===== src/rtl/pong_pkg.sv =====
// Shared definitions for the pong game-flow logic: FSM encoding, the blank
// digit code, a digit helper and the score-digit placement on screen.
package pong_pkg;

   typedef enum logic [1:0] {
      ST_IDLE  = 2'd0,
      ST_PAUSE = 2'd1,
      ST_PLAY  = 2'd2,
      ST_OVER  = 2'd3
   } state_t;

   // Code that makes a digit renderer draw nothing
   localparam logic [3:0] BLANK_DIGIT = 4'hF;

   // Score-digit geometry (640x480 visible area)
   localparam int SCREEN_W     = 640;
   localparam int DIGIT_W      = 24;
   localparam int DIGIT_H      = 40;
   localparam int DIGIT_TOP    = 16;
   localparam int DIGIT_GAP    = 64;
   localparam int DIGIT_LEFT_X  = SCREEN_W / 2 - DIGIT_GAP - DIGIT_W;
   localparam int DIGIT_RIGHT_X = SCREEN_W / 2 + DIGIT_GAP;
   localparam int DIGIT_BOTTOM  = DIGIT_TOP + DIGIT_H;

   // Value handed to a renderer: the score, or blank while hidden
   function automatic logic [3:0] digit_value(input logic [3:0] score,
                                              input logic       blank);
      return blank ? BLANK_DIGIT : score;
   endfunction

endpackage


===== src/rtl/score_controller_if.sv =====
// Game-flow bus: event pulses into the score controller and the digit /
// ball-control signals it drives back out.
interface score_controller_if;
   logic       frame_tick;
   logic       start;
   logic       point_left;
   logic       point_right;
   logic [3:0] num_left;
   logic [3:0] num_right;
   logic       ball_freeze;
   logic       serve;
   logic       serve_dir;
   logic       game_over;
   logic       winner;

   // Side that generates events and consumes the controls
   modport master (
      output frame_tick, start, point_left, point_right,
      input  num_left, num_right, ball_freeze, serve, serve_dir,
             game_over, winner
   );

   // The score controller itself
   modport slave (
      input  frame_tick, start, point_left, point_right,
      output num_left, num_right, ball_freeze, serve, serve_dir,
             game_over, winner
   );
endinterface


===== src/rtl/score_controller_frame_timer.sv =====
// Loadable 8-bit frame_tick counter. Counts down to zero, or up to LIMIT and
// wraps to zero; o_term flags the tick that finishes a period.
module frame_timer #(
   parameter bit         COUNT_UP = 1'b0,
   parameter logic [7:0] LIMIT    = 8'd1
) (
   input  logic       clk_0,
   input  logic       rst,
   input  logic       i_load,
   input  logic [7:0] i_load_val,
   input  logic       i_en,
   input  logic       i_tick,
   output logic       o_term
);

   logic [7:0] r_count;
   logic [7:0] w_inc;
   logic       w_step;

   assign w_inc  = r_count + 8'd1;
   assign w_step = i_en & i_tick;
   assign o_term = w_step & (COUNT_UP ? (w_inc == LIMIT) : (r_count == 8'd1));

   // Counter register: a load beats a coincident tick, so state-entry ticks are lost
   always_ff @(posedge clk_0) begin
      if (!rst) begin
         r_count <= 8'd0;
      end else if (i_load) begin
         r_count <= i_load_val;
      end else if (w_step) begin
         if (COUNT_UP) begin
            r_count <= o_term ? 8'd0 : w_inc;
         end else if (r_count != 8'd0) begin
            r_count <= r_count - 8'd1;
         end
      end
   end

endmodule


===== src/rtl/score_controller.sv =====
// Pong game-flow sequencer: scores, post-point pause, serve, winner blink.
// Every output is registered from the next-state values computed below.
module score_controller
   import pong_pkg::*;
#(
   parameter int WIN_SCORE    = 7,
   parameter int PAUSE_FRAMES = 60,
   parameter int BLINK_FRAMES = 15
) (
   input  logic              clk_0,
   input  logic              rst,
   score_controller_if.slave bus
);

   localparam logic [3:0] L_WIN   = 4'(WIN_SCORE);
   localparam logic [7:0] L_PAUSE = 8'(PAUSE_FRAMES);
   localparam logic [7:0] L_BLINK = 8'(BLINK_FRAMES);

   state_t     r_state;
   logic [3:0] r_score_l;
   logic [3:0] r_score_r;
   logic [3:0] r_num_left;
   logic [3:0] r_num_right;
   logic       r_ball_freeze;
   logic       r_serve;
   logic       r_serve_dir;
   logic       r_game_over;
   logic       r_winner;
   logic       r_blink_phase;

   state_t     w_state_nxt;
   logic [3:0] w_score_l_nxt;
   logic [3:0] w_score_r_nxt;
   logic       w_serve_nxt;
   logic       w_dir_nxt;
   logic       w_winner_nxt;
   logic       w_phase_nxt;
   logic       w_pause_load;
   logic       w_blink_clear;
   logic       w_pause_term;
   logic       w_blink_term;
   logic       w_blank_l;
   logic       w_blank_r;

   // Pause timer: counts frames down while the ball waits at centre
   frame_timer #(.COUNT_UP(1'b0), .LIMIT(8'd1)) u_pause_timer (
      .clk_0      (clk_0),
      .rst        (rst),
      .i_load     (w_pause_load),
      .i_load_val (L_PAUSE),
      .i_en       (r_state == ST_PAUSE),
      .i_tick     (bus.frame_tick),
      .o_term     (w_pause_term)
   );

   // Blink timer: a start in OVER swallows a coincident tick
   frame_timer #(.COUNT_UP(1'b1), .LIMIT(L_BLINK)) u_blink_timer (
      .clk_0      (clk_0),
      .rst        (rst),
      .i_load     (w_blink_clear),
      .i_load_val (8'd0),
      .i_en       ((r_state == ST_OVER) && !bus.start),
      .i_tick     (bus.frame_tick),
      .o_term     (w_blink_term)
   );

   // State register
   always_ff @(posedge clk_0) begin
      if (!rst) r_state <= ST_IDLE;
      else      r_state <= w_state_nxt;
   end

   // Next-state logic and next values of scores, serve and blink
   always_comb begin
      w_state_nxt   = r_state;
      w_score_l_nxt = r_score_l;
      w_score_r_nxt = r_score_r;
      w_serve_nxt   = 1'b0;
      w_dir_nxt     = r_serve_dir;
      w_winner_nxt  = r_winner;
      w_phase_nxt   = r_blink_phase;
      w_pause_load  = 1'b0;
      w_blink_clear = 1'b0;
      case (r_state)
         ST_IDLE: begin
            if (bus.start) begin
               w_state_nxt   = ST_PAUSE;
               w_score_l_nxt = 4'd0;
               w_score_r_nxt = 4'd0;
               w_dir_nxt     = 1'b0;
               w_pause_load  = 1'b1;
            end
         end
         ST_PAUSE: begin
            if (w_pause_term) begin
               w_state_nxt = ST_PLAY;
               w_serve_nxt = 1'b1;
            end
         end
         ST_PLAY: begin
            // Left has priority when both players score in the same cycle
            if (bus.point_left) begin
               w_score_l_nxt = r_score_l + 4'd1;
               if (w_score_l_nxt == L_WIN) begin
                  w_state_nxt   = ST_OVER;
                  w_winner_nxt  = 1'b0;
                  w_blink_clear = 1'b1;
                  w_phase_nxt   = 1'b0;
               end else begin
                  w_state_nxt  = ST_PAUSE;
                  w_pause_load = 1'b1;
                  w_dir_nxt    = 1'b1;
               end
            end else if (bus.point_right) begin
               w_score_r_nxt = r_score_r + 4'd1;
               if (w_score_r_nxt == L_WIN) begin
                  w_state_nxt   = ST_OVER;
                  w_winner_nxt  = 1'b1;
                  w_blink_clear = 1'b1;
                  w_phase_nxt   = 1'b0;
               end else begin
                  w_state_nxt  = ST_PAUSE;
                  w_pause_load = 1'b1;
                  w_dir_nxt    = 1'b0;
               end
            end
         end
         ST_OVER: begin
            if (bus.start) begin
               w_state_nxt   = ST_PAUSE;
               w_score_l_nxt = 4'd0;
               w_score_r_nxt = 4'd0;
               w_pause_load  = 1'b1;
            end else if (w_blink_term) begin
               w_phase_nxt = ~r_blink_phase;
            end
         end
         default: w_state_nxt = ST_IDLE;
      endcase
   end

   assign w_blank_l = (w_state_nxt == ST_OVER) && !w_winner_nxt && w_phase_nxt;
   assign w_blank_r = (w_state_nxt == ST_OVER) &&  w_winner_nxt && w_phase_nxt;

   // Output and datapath registers
   always_ff @(posedge clk_0) begin
      if (!rst) begin
         r_score_l     <= 4'd0;
         r_score_r     <= 4'd0;
         r_num_left    <= 4'd0;
         r_num_right   <= 4'd0;
         r_ball_freeze <= 1'b1;
         r_serve       <= 1'b0;
         r_serve_dir   <= 1'b0;
         r_game_over   <= 1'b0;
         r_winner      <= 1'b0;
         r_blink_phase <= 1'b0;
      end else begin
         r_score_l     <= w_score_l_nxt;
         r_score_r     <= w_score_r_nxt;
         r_num_left    <= digit_value(w_score_l_nxt, w_blank_l);
         r_num_right   <= digit_value(w_score_r_nxt, w_blank_r);
         r_ball_freeze <= (w_state_nxt != ST_PLAY);
         r_serve       <= w_serve_nxt;
         r_serve_dir   <= w_dir_nxt;
         r_game_over   <= (w_state_nxt == ST_OVER);
         r_winner      <= w_winner_nxt;
         r_blink_phase <= w_phase_nxt;
      end
   end

   assign bus.num_left    = r_num_left;
   assign bus.num_right   = r_num_right;
   assign bus.ball_freeze = r_ball_freeze;
   assign bus.serve       = r_serve;
   assign bus.serve_dir   = r_serve_dir;
   assign bus.game_over   = r_game_over;
   assign bus.winner      = r_winner;

endmodule

===== src/flat_wrapper.sv =====
// flat-port wrapper written by rule: the top's interface ports become plain ports
module score_controller_flat import pong_pkg::*;
#(
   parameter int WIN_SCORE    = 7,
   parameter int PAUSE_FRAMES = 60,
   parameter int BLINK_FRAMES = 15
)
  (clk_0, rst, bus_frame_tick, bus_start, bus_point_left, bus_point_right, bus_num_left, bus_num_right, bus_ball_freeze, bus_serve, bus_serve_dir, bus_game_over, bus_winner);
  score_controller_if bus_i ();
  input  logic clk_0;
  input  logic rst;
  input wire logic [$bits(bus_i.frame_tick)-1:0] bus_frame_tick;
  input wire logic [$bits(bus_i.start)-1:0] bus_start;
  input wire logic [$bits(bus_i.point_left)-1:0] bus_point_left;
  input wire logic [$bits(bus_i.point_right)-1:0] bus_point_right;
  output wire logic [$bits(bus_i.num_left)-1:0] bus_num_left;
  output wire logic [$bits(bus_i.num_right)-1:0] bus_num_right;
  output wire logic [$bits(bus_i.ball_freeze)-1:0] bus_ball_freeze;
  output wire logic [$bits(bus_i.serve)-1:0] bus_serve;
  output wire logic [$bits(bus_i.serve_dir)-1:0] bus_serve_dir;
  output wire logic [$bits(bus_i.game_over)-1:0] bus_game_over;
  output wire logic [$bits(bus_i.winner)-1:0] bus_winner;
  assign bus_i.frame_tick = bus_frame_tick;
  assign bus_i.start = bus_start;
  assign bus_i.point_left = bus_point_left;
  assign bus_i.point_right = bus_point_right;
  assign bus_num_left = bus_i.num_left;
  assign bus_num_right = bus_i.num_right;
  assign bus_ball_freeze = bus_i.ball_freeze;
  assign bus_serve = bus_i.serve;
  assign bus_serve_dir = bus_i.serve_dir;
  assign bus_game_over = bus_i.game_over;
  assign bus_winner = bus_i.winner;
  score_controller #(.WIN_SCORE(WIN_SCORE), .PAUSE_FRAMES(PAUSE_FRAMES), .BLINK_FRAMES(BLINK_FRAMES)) u_core (.clk_0(clk_0), .rst(rst), .bus(bus_i));
endmodule

===== config.mk =====
export PLATFORM = ihp-sg13g2
export DESIGN_NAME = score_controller_flat
export DESIGN_NICKNAME = d
export VERILOG_FILES = /design/src/rtl/pong_pkg.sv /design/src/rtl/score_controller_if.sv /design/src/rtl/score_controller_frame_timer.sv /design/src/rtl/score_controller.sv /design/src/flat_wrapper.sv
export SDC_FILE = /design/constraint.sdc
export NUM_CORES = 1
export LEC_CHECK = 0
export BUFFER_PORTS_ARGS = -buffer_cell sg13g2_buf_2
export CORE_MARGIN = 24
export CORE_UTILIZATION = 60
export CTS_BUF_LIST = sg13g2_buf_16
export CTS_CLUSTER_SIZE = 7
export DETAILED_ROUTE_END_ITERATION = 6
export GPL_TIMING_DRIVEN = 0
export PLACE_DENSITY = 0.85
export SLEW_MARGIN = 25
export SYNTH_ARGS = -nofsm -noshare
export SYNTH_HDL_FRONTEND = slang
export SYNTH_HIERARCHICAL = 1
export SYNTH_SLANG_ARGS = --single-unit

===== constraint.sdc =====
create_clock -name clk_0 -period 2.74 [get_ports clk_0]
set_input_delay 0.137 -clock clk_0 [delete_from_list [all_inputs] [get_ports clk_0]]
set_output_delay 0.137 -clock clk_0 [all_outputs]
set_load 0.05 [all_outputs]

==> results of run 1 <==
registers in the layout, summed over array words and instances (netlist names):
register                      flops
u_core/u_blink_timer/r_count      8
u_core/u_pause_timer/r_count      8
u_core/bus.num_left               4
u_core/bus.num_right              4
u_core/r_score_l                  4
u_core/r_score_r                  4
u_core/r_state                    2
u_core/bus.ball_freeze            1
u_core/bus.game_over              1
u_core/bus.serve                  1
u_core/bus.serve_dir              1
u_core/bus.winner                 1
u_core/r_blink_phase              1
metal layers:
| metal | up-vias | wire length (um) |
|---|---|---|
| Metal4 | 0 | 276 |
| Metal5 | - | 0 |
| Metal2 | 804 | 3816 |
| Metal1 | 1023 | - |
| Metal3 | 54 | 2737 |
per-stage QoR:
stage	cells	hold slack, ps	total power, mW
CTS	336	203.0	1.535
global placement	317	302.5	0.8712
finish	336	212.6	1.530
detailed placement	327	305.2	0.8766
global route	336	215.5	1.568
floorplan	300	202.4	0.8582
area by class of cell:
| type | count | area [um^2] |
|---|---|---|
| plain buffers | 9 | 110.7 |
| clock buffers | 9 | 408.2 |
| fillers | 280 | 1459 |
| inverters | 12 | 65.32 |
| multi-input cells | 183 | 1880 |
| flip-flops and latches | 40 | 1960 |
| tie cells | 56 | 406.4 |
| repair buffers | 27 | 226.8 |
cell usage after synthesis (5+ instances only):
library cell / count
nand4_1: 5
nor2_1: 11
and2_1: 7
xor2_1: 6
nor3_1: 5
nand2_1: 14
nor2b_1: 10
o21ai_1: 22
nand2b_1: 10
nand3_1: 13
inv_1: 12
a21oi_1: 25
or2_1: 7
nand3b_1: 5
dfrbpq_1: 40
xnor2_1: 5
a21o_1: 10
logic make-up (layout without fill, tap and decap cells):
kind of cell | Yosys count | after routing
buffers and inverters | 21 | 57
XOR/XNOR | 11 | 11
flip-flops | 40 | 40
AND/OR/NAND/NOR | 106 | 106
AO/OA/AOI/OAI | 64 | 64
other | 4 | 56
multiplexers | 2 | 2
where the power goes:
| part | switching [mW] | internal [mW] |
|---|---|---|
| clock network | 0.180 | 0.476 |
| registers | 0.00665 | 0.803 |
| logic | 0.0419 | 0.0226 |
how the worst max path moves through the flow:
stage / to / cells past startpoint
final: u_core/bus.num_left[2] / 12
after global routing: u_core/bus.num_left[2] / 12
after CTS: u_core/bus.num_left[2] / 12
after detailed placement: u_core/bus.num_left[2] / 12
after global placement: u_core/bus.num_left[2] / 10
after floorplan: u_core/bus.num_left[0] / 11
cells in the final DEF (no fill, tap or decap), types with 3 or more instances in the layout:
cell,n
tiehi,44
dfrbpq_1,40
a21oi_1,25
o21ai_1,22
buf_2,20
nand2_1,14
nand3_1,13
buf_1,13
inv_1,12
tielo,12
nor2_1,11
nor2b_1,10
nand2b_1,10
a21o_1,10
buf_16,9
and2_1,7
or2_1,7
xor2_1,6
nand3b_1,5
nand4_1,5
nor3_1,5
xnor2_1,5
or4_1,4
a22oi_1,4
nor4_1,4
or3_1,3
a221oi_1,3
critical path, delay by kind of cell (launching register included):
kind	cells	cell delay, ps
AOI/OAI and AO/OA	2	270
buffers and inverters	5	530
DFF	1	180
and+or+nand+nor	5	980
==> impl_metrics.py, run 1 <==
metrics = {
    "die": {
        "row_count": 21,
        "die_w_um": 130.1,
        "io_pins": 19,
        "core_area_um2": 6516,
        "tapCellCount": 0,
        "die_area_um2": 16930,
        "die_h_um": 130.1,
        "start_util_pct": 62.07,
    },
    "cells_and_area": {
        "nets": 344,
        "area_delta_synth_final_pct": 25.03,
        "stdcell_area_um2": 5057,
        "n_antenna_cell": 0,
        "finalCoreUtilization_pct": 77.61,
        "drive_gt1_share_pct": 11.90,
    },
    "place": {
        "dpl_worst_slack_ps": 699.6,
        "io_buffer_count": 17,
        "gp_congestion": 0.4813,
        "dp_hpwl_mm": 5.116,
        "place_area_um2": 4648,
    },
    "clock_tree": {
        "cts_root_buf": "buf_16",
        "clock_sinks": 40,
        "cts_tree": "done",
        "cts_buffers": 9,
        "clock_path_buffers": 2,
        "clk_pin_slew_worst_paths_ps": 20,
        "cts_resized": 0,
        "postCtsHoldBufs": 0,
        "clkLatencyLatePin_ps": 160,
        "h-tree-depth": 3,
        "postCtsSetupRepairBufs": 0,
    },
    "hold_path": {
        "min_path_cells": 3,
        "hp-start": "bus_point_left",
        "min_to": "u_core/bus.game_over",
        "hold_class": "in2reg",
    },
    "synthesis": {
        "synth_cells": 248,
        "synth_xor_area_share_pct": 3.948,
        "syn_area_um2": 4044,
        "ys_seq_area_share_pct": 48.45,
        "synth.mux.area_fraction_pct": 0.9422,
        "ys_warn_count": 6,
        "synth.avg_cell_area_um2": 16.31,
        "ys_seq_elements": 40,
        "synth_ff_type": "dfrbpq_1",
        "synth-compound-area-share_pct": 15.83,
        "synth_area_leaders": "dfrbpq_1, a21oi_1, o21ai_1",
        "synth_comb_area_leader": "simple AND/OR/NAND/NOR gates",
        "synth.distinct_cells": 36,
        "synth_area_leader_cell": "dfrbpq_1",
        "netlist.area_leader.share_pct": 48.45,
        "yosys.area_share.simple_pct": 25.75,
    },
    "run": {
        "maxCapViolCount": 0,
    },
    "worst_setup_path": {
        "required_ps": 2780,
        "crit-reg2reg-launch": "u_core/r_state[1]",
        "r2r_setup_slack_ps": 660,
        "reg2reg_to": "u_core/bus.num_left[2]",
        "reg2reg_depth": 12,
        "cpMaxStageDelayCell": "nand4_1",
        "critPathKind": "reg2reg",
        "crit_top_cell": "inv_1",
        "worstPathMaxFanout": 8,
        "start_kind": "flop",
        "slowest_delay_ps": 300,
        "worst_setup_path_end_kind": "flop",
        "critPathLaunch": "u_core/r_state[1]",
        "arrival_ps": 2120,
        "path_cells": "buf_8 > buf_1 > nand3b_1 > inv_1 > nand4_1 > or4_1 > nor2_1 > inv_1 > or3_1 > a221oi_1 > buf_2 > a21o_1",
    },
    "sta": {
        "worst_pin_slew_ps": 361.2,
        "max_freq_mhz": 480.1,
        "slew_violations": 0,
        "clock_skew_ps": 2.608,
        "setup_tns_ps": 0,
        "hold_violations": 0,
        "drv_fanout": 0,
        "period_share_pct": 76.02,
        "rsz0062_at_grt": "false",
        "fin_crit_ps": 2083,
        "worst_slack_ps": 657.0,
        "setup_viol": 0,
        "timing.slew.headroom_pct": 85.59,
    },
    "pwr": {
        "p_leak_nw": 122.8,
        "power_density_nw_per_um2": 302.6,
        "ir_worst_vdd_mv": 5.487,
    },
    "global_routing": {
        "overflow": 0,
        "gr-usage-metal3_pct": 7.867,
        "grt_pass1_vias": 1885,
        "grt_util_metal2_pct": 16.36,
        "grt-busiest-layer": "Metal2",
        "metal4_usage_pct": 0.1339,
        "grt_max_degree": 9,
        "grt_pass1_wl_mm": 11.37,
        "antenna_found_initial": 0,
        "track_usage_pct": 5.827,
    },
    "drt": {
        "drtPass1Iterations": 4,
        "ant_nets": 0,
        "postRouteWirelength_mm": 6.830,
        "drc": 0,
        "first_iter_violations": 113,
        "wire_per_inst_um": 20.33,
        "via_per_inst": 5.598,
        "vias": 1881,
    },
    "status": {
        "outcome": "finished clean",
    },
}
(Power assumes the default switching activity.)
==> run 2: changes to the inputs <==
- CORE_UTILIZATION: 60 -> 54
- PLACE_DENSITY: 0.85 -> 0.81
- clock period: 2.74 -> 1.8 ns (I/O delays scaled with it)
==> run 2 against run 1 <==
  * Core utilization fell by 6.3 points
  * Power is 52% higher
  * Cell area up 1.3%
  * Sequential share of layout area shrank 0.49 points
  * Critical path depth is the same
  * Combinational power rose by 49%
  * Fmax is 24% higher
  * Worst setup slack got worse by 540 ps
==> impl_metrics.py, run 2 (synthesis results as in run 1) <==
metrics = {
    "pwr": {
        "p_switching_uw": 348.4,
        "clkPwrFrac_pct": 43.0,
        "power_density_nw_per_um2": 454.9,
        "switching_share_pct": 14.95,
        "pwr-share-seq_pct": 52.9,
        "p_int_mw": 1.981,
        "combPwrFrac_pct": 4.1,
        "ir_worst_vdd_mv": 5.133,
        "p_total_mw": 2.330,
        "p_leak_nw": 155.7,
    },
    "clock_tree": {
        "h-tree-depth": 3,
        "clock_path_buffers": 2,
        "clock_sinks": 40,
        "cts_buffers": 9,
        "clk_pin_slew_worst_paths_ps": 20,
        "postCtsHoldBufs": 0,
        "cts_root_buf": "buf_16",
        "cts_tree": "done",
        "clkLatencyLatePin_ps": 160,
    },
    "cells_and_area": {
        "final_cells": 343,
        "reg.largest.list": "u_core/u_blink_timer/r_count x8, u_core/u_pause_timer/r_count x8",
        "area_delta_synth_final_pct": 26.65,
        "n_antenna_cell": 0,
        "drive_gt1_share_pct": 12.24,
        "finalCoreUtilization_pct": 71.29,
        "mostFrequentLayoutCell": "tiehi",
        "final_cell_mix": "tiehi, dfrbpq_1, a21oi_1",
        "nets": 351,
    },
    "sta": {
        "slew_violations": 0,
        "drv_fanout": 0,
        "timing.slew.headroom_pct": 88.47,
        "hold_violations": 0,
        "clock_skew_ps": 6.802,
        "worst_pin_slew_ps": 289.1,
        "period_share_pct": 93.48,
        "max_freq_mhz": 594.3,
        "fin_crit_ps": 1683,
        "setup_viol": 0,
    },
    "drt": {
        "drt-metal2-wl_mm": 3.988,
        "drtPass1Iterations": 4,
        "metal4_length_um": 103,
        "drc": 0,
        "wire_per_inst_um": 19.94,
        "via_per_inst": 5.472,
        "postRouteWirelength_mm": 6.841,
        "vias": 1877,
        "dr_wl_metal3_mm": 2.749,
        "ant_nets": 0,
        "first_iter_violations": 115,
    },
    "die": {
        "die_w_um": 134.5,
        "io_pins": 19,
        "row_count": 22,
        "die_area_um2": 18100,
        "die_h_um": 134.5,
        "core_area_um2": 7185,
        "tapCellCount": 0,
        "start_util_pct": 56.29,
    },
    "worst_setup_path": {
        "arrival_ps": 1730,
        "worst_setup_path_end_kind": "flop",
        "start_kind": "flop",
        "required_ps": 1840,
        "critPathKind": "reg2reg",
        "worstPathMaxFanout": 8,
    },
    "global_routing": {
        "grt_pass1_wl_mm": 10.75,
        "antenna_found_initial": 0,
        "track_usage_pct": 5.317,
        "grt_max_degree": 9,
        "grt_pass1_vias": 1825,
        "overflow": 0,
    },
    "place": {
        "io_buffer_count": 17,
        "dp.cells": 327,
        "gp_congestion": 0.4957,
        "dp_hpwl_mm": 5.051,
    },
    "hold_path": {
        "hold_class": "in2reg",
    },
    "run": {
        "maxCapViolCount": 0,
    },
    "status": {
        "outcome": "finished clean",
    },
}
## run 2: cell types whose count changed in the layout (fill, tap and decap cells not counted), sizes merged
cell  before  now
buf       45   52
## run 2: routing by layer
metal	GRT usage (%)	part of all wire (%)	vias to the layer above
Metal1	-	-	1041
Metal2	14.33	58	808
Metal5	0	0	-
Metal4	0	1.5	0
Metal3	7.706	40	28
## run 2: layout make-up
class / instances / area, um^2
Fill cell: 354 / 2063
Buffer: 9 / 116.1
Clock buffer: 9 / 408.2
Inverter: 12 / 65.32
Timing Repair Buffer: 34 / 286.7
Multi-Input combinational cell: 183 / 1880
Sequential cell: 40 / 1960
Tie cell: 56 / 406.4
## run 2: path summary, 6_finish.rpt
check | start | endpoint | slack [ps] | cells after the start
worst max-delay path | u_core/r_state[1] | u_core/bus.num_right[3] | 120 | 12
worst min register to register | u_core/bus.serve_dir | u_core/bus.serve_dir | 310 | 2
worst min-delay path | bus_point_left | u_core/r_state[1] | 170 | 3
worst max register to register | u_core/r_state[1] | u_core/bus.num_right[3] | 120 | 12
## run 2: power by group through the flow
stage,clock (mW),sequential (mW),combinational (mW)
5_1_grt,1.05,1.23,0.108
2_1_floorplan,0,1.24,0.0683
6_report,1.00,1.23,0.0961
3_3_place_gp,0,1.24,0.0869
3_5_place_dp,0,1.24,0.0922
4_1_cts,1.02,1.23,0.0940
## run 2: per-stage QoR
step | setup TNS, ps | area [um^2] | worst slack, ps | hold slack, ps
2_1_floorplan | 0 | 4422 | 177.0 | 155.4
3_3_place_gp | -325.5 | 4576 | -43.33 | 305.4
3_5_place_dp | -1966 | 4648 | -223.7 | 302.6
4_1_cts | 0 | 5080 | 44.08 | 163.4
5_1_grt | -44.88 | 5122 | -13.27 | 177.0
6_report | 0 | 5122 | 117.4 | 173.6
## run 2: critical path, stage by stage, from the launching register on
cell and delay (ps):
dfrbpq_1 190, buf_8 80, buf_4 110, nand3b_1 120, inv_1 60, nand4_1 100, or4_1 200, nor2_1 70
inv_1 50, or3_1 160, a221oi_1 150, buf_4 160, a21o_1 110
## run 2: repair_timing
item,CTS,global route
resized for setup,1,3
gates cloned,0,0
setup buffers,3,4
pin swaps,3,3
setup endpoints to repair,12,9
==> run 3: changes to the inputs <==
- CORE_UTILIZATION: 54 -> 59
- PLACE_DENSITY: 0.81 -> 0.84
- clock period: 1.8 -> 1.6 ns (I/O delays scaled with it)
==> run 3 against run 2 <==
  * Core utilization up 12 points
  * Non-clock buffer count up 38
  * Sequential cell count unchanged
  * Sequential power up 13%
  * Worst setup slack worse by 91 ps
  * Largest power group unchanged
==> impl_metrics.py, run 3 (synthesis results as in run 1) <==
metrics = {
    "global_routing": {
        "antenna_found_initial": 0,
        "track_usage_pct": 6.452,
        "grt_pass1_vias": 2148,
        "overflow": 0,
        "grt_max_degree": 9,
        "grt_pass1_wl_mm": 12.77,
    },
    "status": {
        "outcome": "finished clean",
    },
    "die": {
        "row_count": 21,
        "tapCellCount": 0,
        "io_pins": 19,
        "core_area_um2": 6554,
        "die_h_um": 130.8,
        "die_area_um2": 17110,
        "die_w_um": 130.8,
        "start_util_pct": 61.71,
    },
    "place": {
        "io_buffer_count": 17,
        "dp.cells": 327,
        "dpl_worst_slack_ps": -370.9,
        "gp_congestion": 0.4715,
        "place_area_um2": 4648,
        "dp_hpwl_mm": 5.046,
    },
    "sta": {
        "slew_violations": 0,
        "rsz0062_at_grt": "true",
        "setup_viol": 0,
        "setup_tns_ps": 0,
        "worst_pin_slew_ps": 301.6,
        "max_freq_mhz": 635.7,
        "timing.slew.headroom_pct": 87.97,
        "clock_skew_ps": 3.851,
        "fin_crit_ps": 1573,
        "worst_slack_ps": 26.83,
        "hold_violations": 0,
        "period_share_pct": 98.32,
        "drv_fanout": 0,
    },
    "cells_and_area": {
        "reg.largest.list": "u_core/u_blink_timer/r_count x8, u_core/u_pause_timer/r_count x8",
        "area_delta_synth_final_pct": 34.81,
        "final_cells": 381,
        "drive_gt1_share_pct": 14.70,
        "stdcell_area_um2": 5452,
        "final_cell_mix": "buf_1, tiehi, dfrbpq_1",
        "mostFrequentLayoutCell": "buf_1",
        "n_antenna_cell": 0,
        "nets": 389,
    },
    "clock_tree": {
        "clock_sinks": 40,
        "cts_buffers": 9,
        "clock_path_buffers": 2,
        "cts_tree": "done",
        "h-tree-depth": 3,
        "clk_pin_slew_worst_paths_ps": 20,
        "postCtsHoldBufs": 0,
        "clkLatencyLatePin_ps": 160,
        "cts_root_buf": "buf_16",
    },
    "pwr": {
        "p_leak_nw": 108.5,
        "power_density_nw_per_um2": 483.5,
        "ir_worst_vdd_mv": 13.95,
    },
    "drt": {
        "postRouteWirelength_mm": 8.060,
        "via_per_inst": 5.696,
        "first_iter_violations": 161,
        "metal4_length_um": 353,
        "drtPass1Iterations": 4,
        "vias": 2170,
        "wire_per_inst_um": 21.15,
        "drt-metal2-wl_mm": 4.569,
        "dr_wl_metal3_mm": 3.137,
        "ant_nets": 0,
        "drc": 0,
    },
    "worst_setup_path": {
        "required_ps": 1640,
        "critPathKind": "reg2reg",
        "worst_setup_path_end_kind": "flop",
        "crit_buf_inv": 3,
        "worstPathMaxFanout": 8,
        "arrival_ps": 1610,
        "cp_top_family": "simple AND/OR/NAND/NOR gates",
        "slowest_delay_ps": 220,
        "path_cells": "nand3b_1 > inv_1 > nand4_1 > or4_1 > nor2_2 > inv_2 > or3_1 > a221oi_1 > buf_4 > a21o_1",
        "start_kind": "flop",
        "cpMaxStageDelayCell": "or4_1",
    },
    "hold_path": {
        "hold_class": "in2reg",
    },
    "run": {
        "maxCapViolCount": 0,
    },
}
## run 3: cell count changes in the layout (fill, tap and decap cells not counted), sizes merged
| cell | before | now |
|---|---|---|
| buf | 52 | 90 |
## run 3: worst min-delay path, cell delays in order
cell	delay [ps]
buf_8	50
nand3b_1	90
a21oi_1	70
## run 3: final timing paths
kind                                            from                 endpoint  slack, ps  cells past startpoint
worst min register to register  u_core/bus.serve_dir     u_core/bus.serve_dir        320                      2
worst min-delay path                  bus_point_left     u_core/bus.game_over        170                      3
worst max register to register     u_core/r_state[0]  u_core/bus.num_right[3]         30                     10
worst max-delay path               u_core/r_state[0]  u_core/bus.num_right[3]         30                     10
## run 3: cell type report
cell class                 instances  area [um^2]
tie                               56        406.4
sequential                        40         1963
fill                             240         1101
multi-input combinational        183         1931
inverter                          12        68.95
timing repair buffer              73        582.4
clock buffer                       9        408.2
buffer                             8        92.53
## run 3: metrics by stage
stage / hold WS, ps / utilization [%] / total power [mW]
final: 168.1 / 83.19 / 2.636
after detailed placement: 303.5 / 70.93 / 1.499
after global placement: 293.1 / 69.82 / 1.492
after global routing: 161.4 / 83.19 / 2.701
after CTS: 153.5 / 81.09 / 2.634
after floorplan: 145.4 / - / 1.470
## run 3: power by group
| part | total (mW) | internal, mW | switching (mW) |
|---|---|---|---|
| logic | 0.120 | 0.0451 | 0.0745 |
| clock network | 1.13 | 0.815 | 0.313 |
| registers | 1.39 | 1.38 | 0.0124 |
| total | 2.64 | 2.24 | 0.400 |
## run 3: what timing repair did
action,in CTS,in global routing
gates cloned,0,0
pin swaps,9,15
setup buffers,34,18
endpoints found under the setup margin,20,22
gates resized for setup,10,12
## run 3: metal layers
layer | vias to the layer above | global-route usage [%] | part of all wire (%)
Metal5 | - | 0 | 0
Metal1 | 1118 | - | -
Metal3 | 78 | 8.810 | 39
Metal2 | 974 | 17.86 | 57
Metal4 | 0 | 0.2654 | 4.4
